===== src/rtl/fetch_unit.sv =====
// rtl/fetch_unit.sv - instruction fetch controller: PC, memory read handshake, 8085 length decode
module fetch_unit #(
    parameter logic [15:0] RESET_PC = 16'h0000
) (
    input  logic        clk,
    input  logic        reset,
    input  logic        fetch_en,
    output logic [15:0] mem_addr,
    output logic        mem_rd,
    input  logic        mem_ready,
    input  logic [7:0]  mem_data,
    output logic        ir_load,
    output logic [7:0]  ir_data,
    output logic [7:0]  operand_lo,
    output logic [7:0]  operand_hi,
    output logic [1:0]  instr_len,
    output logic        instr_valid,
    input  logic        decode_ack,
    input  logic        pc_load,
    input  logic [15:0] pc_load_val,
    output logic [15:0] pc
);

    typedef enum logic [2:0] {
        S_IDLE     = 3'd0,
        S_FETCH_OP = 3'd1,
        S_FETCH_B2 = 3'd2,
        S_FETCH_B3 = 3'd3,
        S_HOLD     = 3'd4
    } state_t;

    state_t      r_state;
    state_t      w_state_next;
    logic [15:0] r_pc;
    logic [7:0]  r_operand_lo;
    logic [7:0]  r_operand_hi;
    logic [1:0]  r_len;
    logic        r_valid;
    logic        w_mem_rd;
    logic        w_ir_load;
    logic        w_xfer;
    logic        w_pc_load_ok;
    logic [1:0]  w_dec_len;

    function automatic logic [1:0] f_len(input logic [7:0] op);
        case (op)
            8'h01, 8'h11, 8'h21, 8'h31, 8'h22, 8'h2A, 8'h32, 8'h3A,
            8'hC3, 8'hCD,
            8'hC2, 8'hCA, 8'hD2, 8'hDA, 8'hE2, 8'hEA, 8'hF2, 8'hFA,
            8'hC4, 8'hCC, 8'hD4, 8'hDC, 8'hE4, 8'hEC, 8'hF4, 8'hFC:
                f_len = 2'd3;
            8'h06, 8'h0E, 8'h16, 8'h1E, 8'h26, 8'h2E, 8'h36, 8'h3E,
            8'hC6, 8'hCE, 8'hD6, 8'hDE, 8'hE6, 8'hEE, 8'hF6, 8'hFE,
            8'hD3, 8'hDB:
                f_len = 2'd2;
            default:
                f_len = 2'd1;
        endcase
    endfunction

    assign w_dec_len    = f_len(mem_data);
    assign w_xfer       = w_mem_rd & mem_ready;
    // Branch targets are accepted only between instructions, never mid-fetch.
    assign w_pc_load_ok = pc_load & ((r_state == S_IDLE) | ((r_state == S_HOLD) & decode_ack));

    always_ff @(posedge clk or posedge reset) begin
        if (reset) begin
            r_state <= S_IDLE;
        end else begin
            r_state <= w_state_next;
        end
    end

    always_comb begin
        w_state_next = r_state;
        case (r_state)
            S_IDLE:     if (fetch_en) w_state_next = S_FETCH_OP;
            S_FETCH_OP: if (w_xfer) w_state_next = (w_dec_len > 2'd1) ? S_FETCH_B2 : S_HOLD;
            S_FETCH_B2: if (w_xfer) w_state_next = (r_len == 2'd3) ? S_FETCH_B3 : S_HOLD;
            S_FETCH_B3: if (w_xfer) w_state_next = S_HOLD;
            S_HOLD:     if (decode_ack) w_state_next = fetch_en ? S_FETCH_OP : S_IDLE;
            default:    w_state_next = S_IDLE;
        endcase
    end

    always_comb begin
        w_mem_rd  = 1'b0;
        w_ir_load = 1'b0;
        case (r_state)
            S_FETCH_OP: begin
                w_mem_rd  = 1'b1;
                w_ir_load = mem_ready;
            end
            S_FETCH_B2, S_FETCH_B3: w_mem_rd = 1'b1;
            default: ;
        endcase
    end

    always_ff @(posedge clk or posedge reset) begin
        if (reset) begin
            r_pc         <= RESET_PC;
            r_operand_lo <= 8'h00;
            r_operand_hi <= 8'h00;
            r_len        <= 2'd1;
            r_valid      <= 1'b0;
        end else begin
            if (w_xfer) begin
                r_pc <= r_pc + 16'd1;
            end else if (w_pc_load_ok) begin
                r_pc <= pc_load_val;
            end
            if (w_xfer) begin
                case (r_state)
                    S_FETCH_OP: begin
                        r_len        <= w_dec_len;
                        r_operand_lo <= 8'h00;
                        r_operand_hi <= 8'h00;
                    end
                    S_FETCH_B2: r_operand_lo <= mem_data;
                    S_FETCH_B3: r_operand_hi <= mem_data;
                    default: ;
                endcase
            end
            // Valid tracks residency in HOLD, so it rises with the last byte and drops on ack.
            r_valid <= (w_state_next == S_HOLD);
        end
    end

    assign mem_addr    = r_pc;
    assign pc          = r_pc;
    assign mem_rd      = w_mem_rd;
    assign ir_load     = w_ir_load;
    assign ir_data     = mem_data;
    assign operand_lo  = r_operand_lo;
    assign operand_hi  = r_operand_hi;
    assign instr_len   = r_len;
    assign instr_valid = r_valid;

endmodule


===== config.mk =====
export PLATFORM = ihp-sg13g2
export DESIGN_NAME = fetch_unit
export DESIGN_NICKNAME = d
export VERILOG_FILES = /design/src/rtl/fetch_unit.sv
export SDC_FILE = /design/constraint.sdc
export NUM_CORES = 1
export LEC_CHECK = 0
export ABC_AREA = 1
export BUFFER_PORTS_ARGS = -buffer_cell sg13g2_buf_2
export CORE_UTILIZATION = 26
export CTS_CLUSTER_DIAMETER = 80
export DETAILED_ROUTE_END_ITERATION = 8
export HOLD_SLACK_MARGIN = 0.06
export PLACE_DENSITY_LB_ADDON = 0.12
export SYNTH_ARGS = -nofsm -noshare
export SYNTH_HDL_FRONTEND = slang
export SYNTH_SLANG_ARGS = --single-unit

===== constraint.sdc =====
create_clock -name clk -period 1.9 [get_ports clk]
set_input_delay 0.19 -clock clk [delete_from_list [all_inputs] [get_ports clk]]
set_output_delay 0.19 -clock clk [all_outputs]
set_load 0.005 [all_outputs]

# Yosys cells after proc, flatten, opt, wreduce, memory -nomap -nowiden
# Index checks and enable logic that the tools add are counted.
op_classes:
  n_reduce_logical: 10
  bitwise_logic: 4
  order_cmp: 1
  eq_ne: 50
  addsub: 1
  n_mux: 16
ops:
  columns: ["operator", "n"]
  rows:
  - ["== test 8 bit (second input constant)", 28]
  - ["== test 8 x 6 -> 1 bit (second input constant)", 10]
  - ["two-way mux 16 bit", 2]
  - ["case mux 8 bit (2 select lines)", 2]
  - ["OR reduction 26 bit", 1]
  - ["== test 8 x 5 -> 1 bit (second input constant)", 3]
  - ["two-way mux 3 bit", 7]
  - ["OR reduction 18 bit", 1]
  - ["adder 16 x 1 -> 16 bit (second input constant)", 1]
  - ["case mux 3 bit (5 select lines)", 1]
  - ["== test 8 x 1 -> 1 bit (second input constant)", 1]
  - ["== test 8 x 3 -> 1 bit (second input constant)", 1]
  - ["== test 8 x 4 -> 1 bit (second input constant)", 1]
  - ["== test 3 x 2 -> 1 bit (second input constant)", 2]
  - ["== test 3 bit (second input constant)", 2]
  - ["AND reduction 2 bit", 3]
  - ["nonzero test 2 bit", 3]
  - ["case mux 2 bit (2 select lines)", 1]
  - ["bitwise AND 1 bit", 3]
  - ["== test 3 x 1 -> 1 bit (second input constant)", 1]
  - ["zero test 3 bit", 1]
  - ["two-way mux 1 bit", 3]
  - ["OR reduction 3 bit", 1]
  - ["== test 2 bit (second input constant)", 1]
  - ["2 further kinds", 2]
word_totals:
  elab_cells: 88
  in_bits: 30
  reg_bits: 38
  out_inout_bits: 61

# Logic depth before layout (Yosys ltp)
# Gate-level depths: netlist of the first run.
depth:
  ltp_word: 8
  mapped_depth: 11
  depth_no_buf: 11

# Worst setup path before layout of the first run
# Ideal clock, no wire load.
synth_timing:
  path_kind: "reg-to-reg"
  start: "reg r_pc[0], in the netlist mem_addr[0]"
  end: "reg r_pc[15], in the netlist mem_addr[15]"
  arrival_ns: 1.331
  setup_ns: 0.119
  path_stages_with_launch: 12
  path_buffers: 0
  required_ns: 1.781
  slack_ns: 0.450
  cell_sequence: "dfrbpq_1 > nand2_2 > nor3_2 > nand4_1 > nor3_2 > nand4_1 > nor3_2 > nand2_2 > nand2_2 > nand3_1 > nand2_1 > nand2_1"
synth_via:
  elab_chain_len: 2
synth_lines:
  columns: ["element", "line", "text"]
  rows:
  - ["start: declaration", "34", "logic [15:0] r_pc;"]
  - ["start signal: assignment", "108", "r_pc <= r_pc + 16'd1;"]
  - ["start signal: assignment", "110", "r_pc <= pc_load_val;"]
  - ["adder 16 x 1 -> 16 bit", "108", null]
  - ["two-way mux 16 bit", "107", "if (w_xfer) begin"]
# Every way passes these cells.
# A chain may end at the register's enable or synchronous reset.

# Worst setup path in the final report of the first run
# Same ends and word-level chain as after synthesis.

==> key figures, run 1 <==
Global routing
  • Vias in the first global route: 2033
  • Initial antenna violation count: 0
  • Largest net degree at the start of global routing: 9
  • GRT overflow: 0
  • All-Layer GR Usage: between 5 and 6%
  • First-pass GRT wire length: roughly 14 mm

Route
  • Via count: 1863
  • Routed WL: 8.80 mm
  • Average wire per standard cell: 26.0 µm
  • TritonRoute pass-1 iters: 4
  • Final ANT Viol Nets: 0
  • Detailed Route Iter0 Violations: 69
  • DRC errors left: 0
  • Average vias per placed instance: 5.51

Timing
  • Max-fanout violation count: 0
  • Final Skew: 0.00461 ns
  • Final hold viol count: 0
  • Total negative slack: 0 ns
  • Relative slew margins: 85.4%
  • Worst Max-Slew Pin Slew: 0.366 ns
  • Slew Viols, Final: 0
  • Final period util: 82.5%
  • Setup Viol. Count Final: 0
  • Tmin final: between 1.5 and 2 ns
  • FMAX: about 0.64 GHz
  • RSZ-0062 raised after global routing: no

Job
  • Max-Cap Viols: 0

Worst setup path
  • Worst-case reg-to-reg path depth: 11
  • Bufs and invs on worst path: 0
  • Cell Chain, Critical Path: nand2_2 -> nor3_2 -> nand4_1 -> nor3_2 -> nand4_1 -> nor3_2 -> nand2_2 -> nand2_2 -> nand3_1 -> nand2_1 -> nand2_1
  • Crit end category: flip-flop
  • Reg2reg setup slack: 0.33 ns
  • Reg2reg end: mem_addr[15]$_DFFE_PP0P_
  • Critical register-to-register path startpoint: mem_addr[0]$_DFFE_PP0P_
  • Largest delay share family, worst path: simple AND/OR/NAND/NOR gates
  • CP startpoint kind: flip-flop
  • Slowest Stage Delay on Critical Path: 0.24 ns
  • CP required: 2.02 ns
  • CP arrival: 1.68 ns
  • Crit Path Max Fanout: 5
  • Crit path kind: flip-flop to flip-flop
  • Critical-path top delay cell: nand4_1

Worst hold path
  • HP Start: pc_load_val[4]
  • Worst Hold End: mem_addr[4]$_DFFE_PP0P_
  • Worst Hold Class: primary input to flip-flop
  • Hold Crit Depth: 3

Final layout
  • Nets@finish: 367
  • Syn-to-layout area delta: 23.9%
  • Register area: about 1800 µm²
  • N_diodes: 0
  • Fraction of layout cells with a size suffix above 1: 31.7%
  • Fillers: roughly 910
  • Multi-input gate area: 1360 µm²

Clock network
  • Setup Buffers After CTS: 0
  • Clock Tree Root: buf_4
  • Hold_buf cts: 0
  • Clock Tree Buf Depth: 2
  • TritonCTS Buffers: 9
  • CTS sink cnt: 37
  • Clock slew at reported path FFs: 0.04 ns
  • TritonCTS clock tree: built
  • CTS H-Tree Depth: 3
  • Cells resized by post-CTS repair: 0
  • Insertion delay to the later sink of the worst-skew pair: 0.23 ns

Synth
  • Flops & latches, synth: 37
  • Cell count after synthesis: 249
  • Sequential fraction of the synthesis area: 50.7%
  • Syn avg cell area: 14.4 µm²
  • Synth warnings: 1
  • Cell area after synthesis: 3580 µm²
  • Synth Net Count: 279
  • Synth cell types: 23

Placed design
  • HPWL Detailed: 7.12 mm
  • GPL Wtd Cong: about 0.53
  • Port bufs: 90

Floorplanning
  • Well-Tap Cells: 0
  • Core Rows: 30
  • Initial Utilization: 27.1%
  • Ports: 91
  • DIE HEIGHT: between 150 and 200 µm
  • Core ar.: 13200 µm²
  • Die Footprint: ~23000 µm²
  • Die W: 152 µm

Run status
  • Outcome: finished, final reports clean

Pwr
  • Power Dens Cells: 647 nW/µm²
  • Leak: 563 nW
  • Tot Pwr: approximately 2.9 mW
  • VDD IR-drop max: 4.32 mV
==> power breakdown <==
group	switching [mW]	internal [mW]
clock	0.186	0.178
sequential	0.167	1.45
combinational	0.471	0.421
total	0.824	2.04
==> registers in the layout, summed over array words and instances, names as in the netlist <==
register    count
instr_len       2
mem_addr       16
operand_hi      8
operand_lo      8
r_state         3
==> cell families after synthesis <==
logic type | count (synthesis) | synth area share [%]
AOI/OAI and AO/OA | 58 | 15.7
xor gates and xnor gates | 1 | 0.406
buffers and inverters | 61 | 11.2
DFF | 37 | 50.7
and+or+nand+nor | 92 | 22.0
==> layer usage <==
layer | wire [µm] | global-route usage, % | vias to the layer above | part of all wire, %
Metal1 | - | - | 1013 | -
Metal2 | 4560 | 12.5 | 835 | 52
Metal3 | 4210 | 8.86 | 12 | 48
Metal4 | 23 | 0 | 3 | 0.26
Metal5 | 10 | 0 | - | 0.11
==> synth_stat cells <==
master    number  area, µm²
a21oi_1       12        109
and3_1         1       12.7
nor2b_1        3       27.2
buf_8          1       23.6
a22oi_1        8       86.8
nand2_2        3       32.7
xnor2_1        1       14.5
dfrbpq_1      37       1810
buf_1         27        196
nor2_1        13       94.3
nand3b_1       2       25.4
o21ai_1       33        299
a221oi_1       2       29.0
nor3_1         6       54.4
nand3_1       15        136
a21o_1         3       38.1
inv_2          1       7.26
nand2b_1       4       36.3
nand4_1        3       32.7
nor3_2         3       49.0
nand2_1       37        269
and2_1         2       18.1
inv_1         32        174
==> worst register-to-register path, delay by kind of cell (launching register included) <==
family | cells | stage delay, ns
AND/OR/NAND/NOR | 11 | 1.22
flip-flops | 1 | 0.23
==> per-stage QoR <==
step / worst slack, ns / instances / hold WS (ns) / cell area (µm²) / utilization, %
CTS: 0.334 / 338 / 0.124 / 4430 / 33.5
finish: 0.333 / 338 / 0.133 / 4430 / 33.5
global route: 0.116 / 338 / 0.119 / 4430 / 33.5
floorplan: 0.450 / 249 / 0.276 / 3580 / -
global placement: 0.377 / 326 / 0.280 / 4290 / 32.4
detailed placement: 0.349 / 326 / 0.284 / 4290 / 32.4
==> layout by cell type, fill, tap and decap left out, types with 2 or more instances in the layout <==
cell type / instances
a21o_1: 3
a21oi_1: 12
a221oi_1: 2
a22oi_1: 8
and2_1: 2
buf_1: 14
buf_2: 91
buf_4: 9
dfrbpq_1: 37
inv_1: 35
nand2_1: 37
nand2_2: 3
nand2b_1: 4
nand3_1: 15
nand3b_1: 2
nand4_1: 3
nor2_1: 13
nor2b_1: 3
nor3_1: 6
nor3_2: 3
o21ai_1: 33
==> worst max-delay path by stage <==
| stage | to | slack, ns | depth (start not counted) | from |
|---|---|---|---|---|
| after global placement | mem_addr[15]$_DFFE_PP0P_ | 0.38 | 11 | mem_addr[0]$_DFFE_PP0P_ |
| after CTS | mem_addr[15]$_DFFE_PP0P_ | 0.33 | 11 | mem_addr[0]$_DFFE_PP0P_ |
| final | mem_addr[15]$_DFFE_PP0P_ | 0.33 | 11 | mem_addr[0]$_DFFE_PP0P_ |
| after global routing | mem_addr[15]$_DFFE_PP0P_ | 0.12 | 11 | mem_addr[0]$_DFFE_PP0P_ |
| after detailed placement | mem_addr[15]$_DFFE_PP0P_ | 0.35 | 11 | mem_addr[0]$_DFFE_PP0P_ |
| after floorplan | mem_addr[15]$_DFFE_PP0P_ | 0.45 | 11 | mem_addr[0]$_DFFE_PP0P_ |
==> cell type report <==
type	count	share of cell area [%]
clock buffer	9	2.95
timing repair buffer	105	20.9
clock inverter	3	0.368
sequential	37	40.9
multi-input combinational	151	30.8
inverter	33	4.09
No activity file was read; power rests on OpenSTA's default activity.
==> run 2, diff against run 1 <==
==> constraint.sdc (replaced) <==
create_clock -name clk -period 1.25 [get_ports clk]
set_input_delay 0.125 -clock clk [delete_from_list [all_inputs] [get_ports clk]]
set_output_delay 0.125 -clock clk [all_outputs]
set_load 0.005 [all_outputs]
==> run 2 against run 1 <==
Utilization rose by 2.0 points. Wire length rose by 4.1%. Setup slack got worse by 0.38 ns. Largest cell class unchanged. Design area rose by 5.9%. The run now ends with setup timing unresolved. Critical path type unchanged.
==> key figures, run 2 (synthesis results as in run 1) <==
Global routing
  • Vias in the first global route: 2070
  • Initial antenna violation count: 0
  • GRT overflow: 0
  • Largest net degree at the start of global routing: 9
  • All-Layer GR Usage: 5.44%
  • First-pass GRT wire length: about 14 mm

Final layout
  • Most frequent cells in the layout: 94 x buf_2, 37 x nand2_1, 35 x inv_1
  • N_diodes: 0
  • Finished Layout Cells: roughly 360
  • Commonest non-fill, non-tap cell in the layout: buf_2
  • Final core utilization: 35.5%
  • Fraction of layout cells with a size suffix above 1: 32.0%
  • Nets@finish: 392
  • Syn-to-layout area delta: 31.1%
  • Final instance area: 4690 µm²
  • Largest register FFs: 16

Timing
  • FMAX: between 0.7 and 0.8 GHz
  • Final Skew: 0.00447 ns
  • Slew Viols, Final: 0
  • Worst Max-Slew Pin Slew: 0.387 ns
  • Max-fanout violation count: 0
  • Hold_ws: 0.0763 ns
  • Setup ws final: -0.0444 ns
  • Setup Viol. Count Final: 4
  • Total negative slack: -0.102 ns
  • RSZ-0062 raised after global routing: yes
  • Final hold viol count: 0
  • Final period util: 104%
  • Relative slew margins: 84.6%
  • Tmin final: 1.29 ns

Route
  • Routed WL: between 9 and 10 mm
  • Final ANT Viol Nets: 0
  • Via count: 1926
  • Metal3 WL: slightly above 4 mm
  • WL Metal2: 4.96 mm
  • Average vias per placed instance: roughly 5.3
  • Average wire per standard cell: 25.3 µm
  • TritonRoute pass-1 iters: 4
  • DRC errors left: 0
  • Metal4 wire len: 56 µm
  • Detailed Route Iter0 Violations: 93

Floorplanning
  • Die W: about 150 µm
  • Die Footprint: 23200 µm²
  • Core Rows: 30
  • Initial Utilization: 27.1%
  • DIE HEIGHT: 152 µm
  • Core ar.: 13200 µm²
  • Well-Tap Cells: 0
  • Ports: 91

Worst setup path
  • Reg2reg setup slack: -0.04 ns
  • Crit end category: flip-flop
  • Crit path kind: flip-flop to flip-flop
  • CP required: 1.37 ns
  • CP arrival: roughly 1.4 ns
  • Worst-case reg-to-reg path depth: 11
  • Reg2reg end: mem_addr[15]$_DFFE_PP0P_
  • Critical register-to-register path startpoint: mem_addr[1]$_DFFE_PP0P_
  • Crit Path Max Fanout: 3
  • CP startpoint kind: flip-flop
  • Launch point of the worst path: mem_addr[1]$_DFFE_PP0P_

Placed design
  • Cell Area, Placed: 4480 µm²
  • HPWL Detailed: 7.44 mm
  • GPL Wtd Cong: 0.526
  • Post-Place Worst Slack: -0.0375 ns
  • Dpl cells: about 350
  • Port bufs: 90

Pwr
  • Tot Pwr: 4.53 mW
  • VDD IR-drop max: 9.50 mV
  • Leak: 545 nW
  • Power Dens Cells: 966 nW/µm²

Clock network
  • TritonCTS Buffers: 9
  • Clock Tree Buf Depth: 2
  • Insertion delay to the later sink of the worst-skew pair: 0.23 ns
  • CTS H-Tree Depth: 3
  • Clock slew at reported path FFs: 0.04 ns
  • CTS sink cnt: 37
  • Clock Tree Root: buf_4
  • TritonCTS clock tree: built

Worst hold path
  • Worst Hold Class: primary input to flip-flop
  • Worst Hold End: mem_addr[5]$_DFFE_PP0P_
  • HP Start: pc_load_val[5]
  • Hold Crit Depth: 3

Run status
  • Failing checks: setup timing
  • Outcome: finished with violations

Job
  • Max-Cap Viols: 0
## run 2: cell count changes in the layout (fill, tap and decap cells not counted)
cell           delta
buf_2             +3
buf_1            +17
dfrbpq_1          -3
dfrbpq_2          +3
buf_8             +3
dlygate4sd3_1     +2
## run 2: repair_timing
item	in CTS	in global routing
gates resized for setup	0	3
gates cloned	0	0
hold buffers	1	1
setup buffers	2	4
pin swaps	1	1
setup endpoints to repair	4	11
endpoints found under the hold margin	1	1
## run 2: where the power goes
part           switching, mW  internal, mW
combinational          0.805         0.753
sequential             0.211          2.20
clock                  0.287         0.271
## run 2: area by class of cell
cell class	count	area, µm²
Sequential cell	37	1820
Fill cell	933	8530
Clock buffer	9	131
Inverter	33	181
Clock inverter	3	16.3
Multi-Input combinational cell	151	1360
Timing Repair Buffer	130	1180
## run 2: worst max-delay path, cell delays in order, from the launching register on
cell and delay (ns):
dfrbpq_2 0.19, nand2_2 0.06, nor3_2 0.09, nand4_1 0.17, nor3_2 0.12, nand4_1 0.16, nor3_2 0.14, nand2_2 0.08
nand2_2 0.03, nand3_1 0.06, nand2_1 0.04, nand2_1 0.04
## run 2: worst max path at each step
stage | end | depth (start not counted)
6_report | mem_addr[15]$_DFFE_PP0P_ | 11
5_1_grt | mem_addr[15]$_DFFE_PP0P_ | 11
4_1_cts | mem_addr[15]$_DFFE_PP0P_ | 11
3_5_place_dp | mem_addr[15]$_DFFE_PP0P_ | 11
3_3_place_gp | mem_addr[15]$_DFFE_PP0P_ | 11
2_1_floorplan | mem_addr[15]$_DFFE_PP0P_ | 11
## run 2: metal layers
layer   share of wire, %  vias up  GRT usage, %
Metal1                 -     1070             -
Metal2                54      847          13.1
Metal3                45        9          9.13
Metal4              0.61        0             0
Metal5                 0        -             0
==> run 3, diff against run 2 <==
--- a/config.mk
+++ b/config.mk
@@ -10,7 +10,7 @@
 export CORE_UTILIZATION = 26
 export CTS_CLUSTER_DIAMETER = 80
 export DETAILED_ROUTE_END_ITERATION = 8
-export HOLD_SLACK_MARGIN = 0.06
+export HOLD_SLACK_MARGIN = 0.1
 export PLACE_DENSITY_LB_ADDON = 0.12
 export SYNTH_ARGS = -nofsm -noshare
 export SYNTH_HDL_FRONTEND = slang
==> run 3 against run 2 <==
The run still ends with setup timing unresolved. Utilization up 0.99 points. Non-clock buffer count up 8. Register-to-register slack about the same. Critical path type unchanged. Largest cell class unchanged.
==> key figures, run 3 (synthesis results as in run 1) <==
Run status
  • Outcome: finished with violations
  • Failing checks: setup timing

Clock network
  • TritonCTS Buffers: 9
  • CTS H-Tree Depth: 3
  • Clock Tree Buf Depth: 2
  • Clock Tree Root: buf_4
  • TritonCTS clock tree: built
  • CTS sink cnt: 37
  • Insertion delay to the later sink of the worst-skew pair: 0.22 ns
  • Clock slew at reported path FFs: 0.04 ns

Timing
  • FMAX: roughly 0.77 GHz
  • Worst Max-Slew Pin Slew: 0.398 ns
  • Final Skew: 0.00497 ns
  • RSZ-0062 raised after global routing: yes
  • Max-fanout violation count: 0
  • Setup Viol. Count Final: 4
  • Hold_ws: 0.113 ns
  • Final period util: 104%
  • Setup ws final: -0.0448 ns
  • Final hold viol count: 0
  • Slew Viols, Final: 0
  • Tmin final: 1.29 ns
  • Relative slew margins: 84.1%

Job
  • Max-Cap Viols: 0

Worst setup path
  • CP startpoint kind: flip-flop
  • Critical-path top delay cell: dfrbpq_2
  • Cell Chain, Critical Path: nand2_2 -> nor3_2 -> nand4_1 -> nor3_2 -> nand4_1 -> nor3_2 -> nand2_2 -> nand2_2 -> nand3_1 -> nand2_1 -> nand2_1
  • Crit end category: flip-flop
  • Crit Path Max Fanout: 3
  • Bufs and invs on worst path: 0
  • Slowest Stage Delay on Critical Path: approximately 0.19 ns
  • Largest delay share family, worst path: simple AND/OR/NAND/NOR gates
  • Launch point of the worst path: mem_addr[1]$_DFFE_PP0P_
  • Crit path kind: flip-flop to flip-flop
  • CP required: 1.36 ns
  • CP arrival: 1.41 ns
  • Critical register-to-register path startpoint: mem_addr[1]$_DFFE_PP0P_

Placed design
  • Cell Area, Placed: between 4000 and 5000 µm²
  • GPL Wtd Cong: between 0.5 and 0.6
  • Post-Place Worst Slack: -0.0375 ns
  • Port bufs: 90
  • HPWL Detailed: 7.44 mm

Final layout
  • Syn-to-layout area delta: 34.8%
  • Nets@finish: 400
  • Fraction of layout cells with a size suffix above 1: 31.3%
  • Largest register FFs: 16
  • Most frequent cells in the layout: 94 x buf_2, 37 x nand2_1, 35 x inv_1
  • Commonest non-fill, non-tap cell in the layout: buf_2
  • N_diodes: 0
  • Fillers: between 900 and 1000
  • Final instance area: 4820 µm²

Worst hold path
  • HP Start: pc_load_val[10]
  • Worst Hold Class: primary input to flip-flop

Floorplanning
  • Die Footprint: 23200 µm²
  • DIE HEIGHT: 152 µm
  • Core ar.: 13200 µm²
  • Die W: approximately 150 µm
  • Ports: 91
  • Core Rows: 30
  • Well-Tap Cells: 0
  • Initial Utilization: ~27%

Pwr
  • Leak: 540 nW
  • VDD IR-drop max: 11.7 mV
  • Power Dens Cells: 943 nW/µm²

Global routing
  • Largest net degree at the start of global routing: 9
  • All-Layer GR Usage: under 10%
  • GRT overflow: 0
  • Initial antenna violation count: 0
  • Vias in the first global route: between 2000 and 2500
  • First-pass GRT wire length: 14.1 mm

Route
  • Via count: 1955
  • Average vias per placed instance: 5.27
  • DRC errors left: 0
  • Detailed Route Iter0 Violations: 94
  • TritonRoute pass-1 iters: 4
  • Final ANT Viol Nets: 0
  • Routed WL: approximately 9.2 mm
  • Average wire per standard cell: 24.9 µm
-- run 3: what timing repair did --
item / 4_1_cts / 5_1_grt
pin swaps: 1 / 1
endpoints found under the hold margin: 8 / 2
cloned: 0 / 0
setup buffers: 2 / 4
hold buffers: 8 / 2
setup endpoints to repair: 4 / 11
resized for setup: 0 / 3
-- run 3: path summary, 6_finish.rpt --
path / end / slack (ns) / cells after the start
worst max-delay path: mem_addr[15]$_DFFE_PP0P_ / -0.04 / 11
worst min-delay path: mem_addr[10]$_DFFE_PP0P_ / 0.11 / 3
worst max register to register: mem_addr[15]$_DFFE_PP0P_ / -0.04 / 11
worst min register to register: operand_hi[6]$_DFFE_PP0P_ / 0.29 / 2
max in group asynchronous: mem_addr[3]$_DFFE_PP0P_ / 0.71 / 4
min in group asynchronous: operand_hi[1]$_DFFE_PP0P_ / 0.24 / 2
-- run 3: metrics by stage --
stage	power (mW)	util (%)	instances	setup TNS [ns]
after CTS	4.60	36.1	367	-0.104
after floorplan	3.18	-	249	-0.478
after global placement	4.02	33.9	345	-0.0656
final	4.55	36.5	371	-0.105
after global routing	4.89	36.5	371	-0.669
after detailed placement	4.02	33.9	345	-0.0739
-- run 3: layer usage --
layer	GRT usage (%)	vias up	routed length, µm
Metal3	9.14	11	4210
Metal2	13.2	859	4950
Metal4	0	0	66
Metal5	0	-	0
Metal1	-	1085	-
-- run 3: final cells by class --
class | count | area, µm² | area share, %
clock buffer | 9 | 131 | 2.71
sequential | 37 | 1820 | 37.7
clock inverter | 3 | 16.3 | 0.339
timing repair buffer | 138 | 1310 | 27.2
inverter | 33 | 181 | 3.76
multi-input combinational | 151 | 1360 | 28.3
-- run 3: tightest hold or removal path, delay by kind of cell --
family | cells | cell delay (ns)
simple gates | 1 | 0.04
compound gates | 1 | 0.06
buf+inv | 1 | 0.05
-- run 3: power by group --
| part | switching (mW) | internal (mW) |
|---|---|---|
| sequential | 0.211 | 2.20 |
| clock | 0.286 | 0.271 |
| combinational | 0.808 | 0.766 |
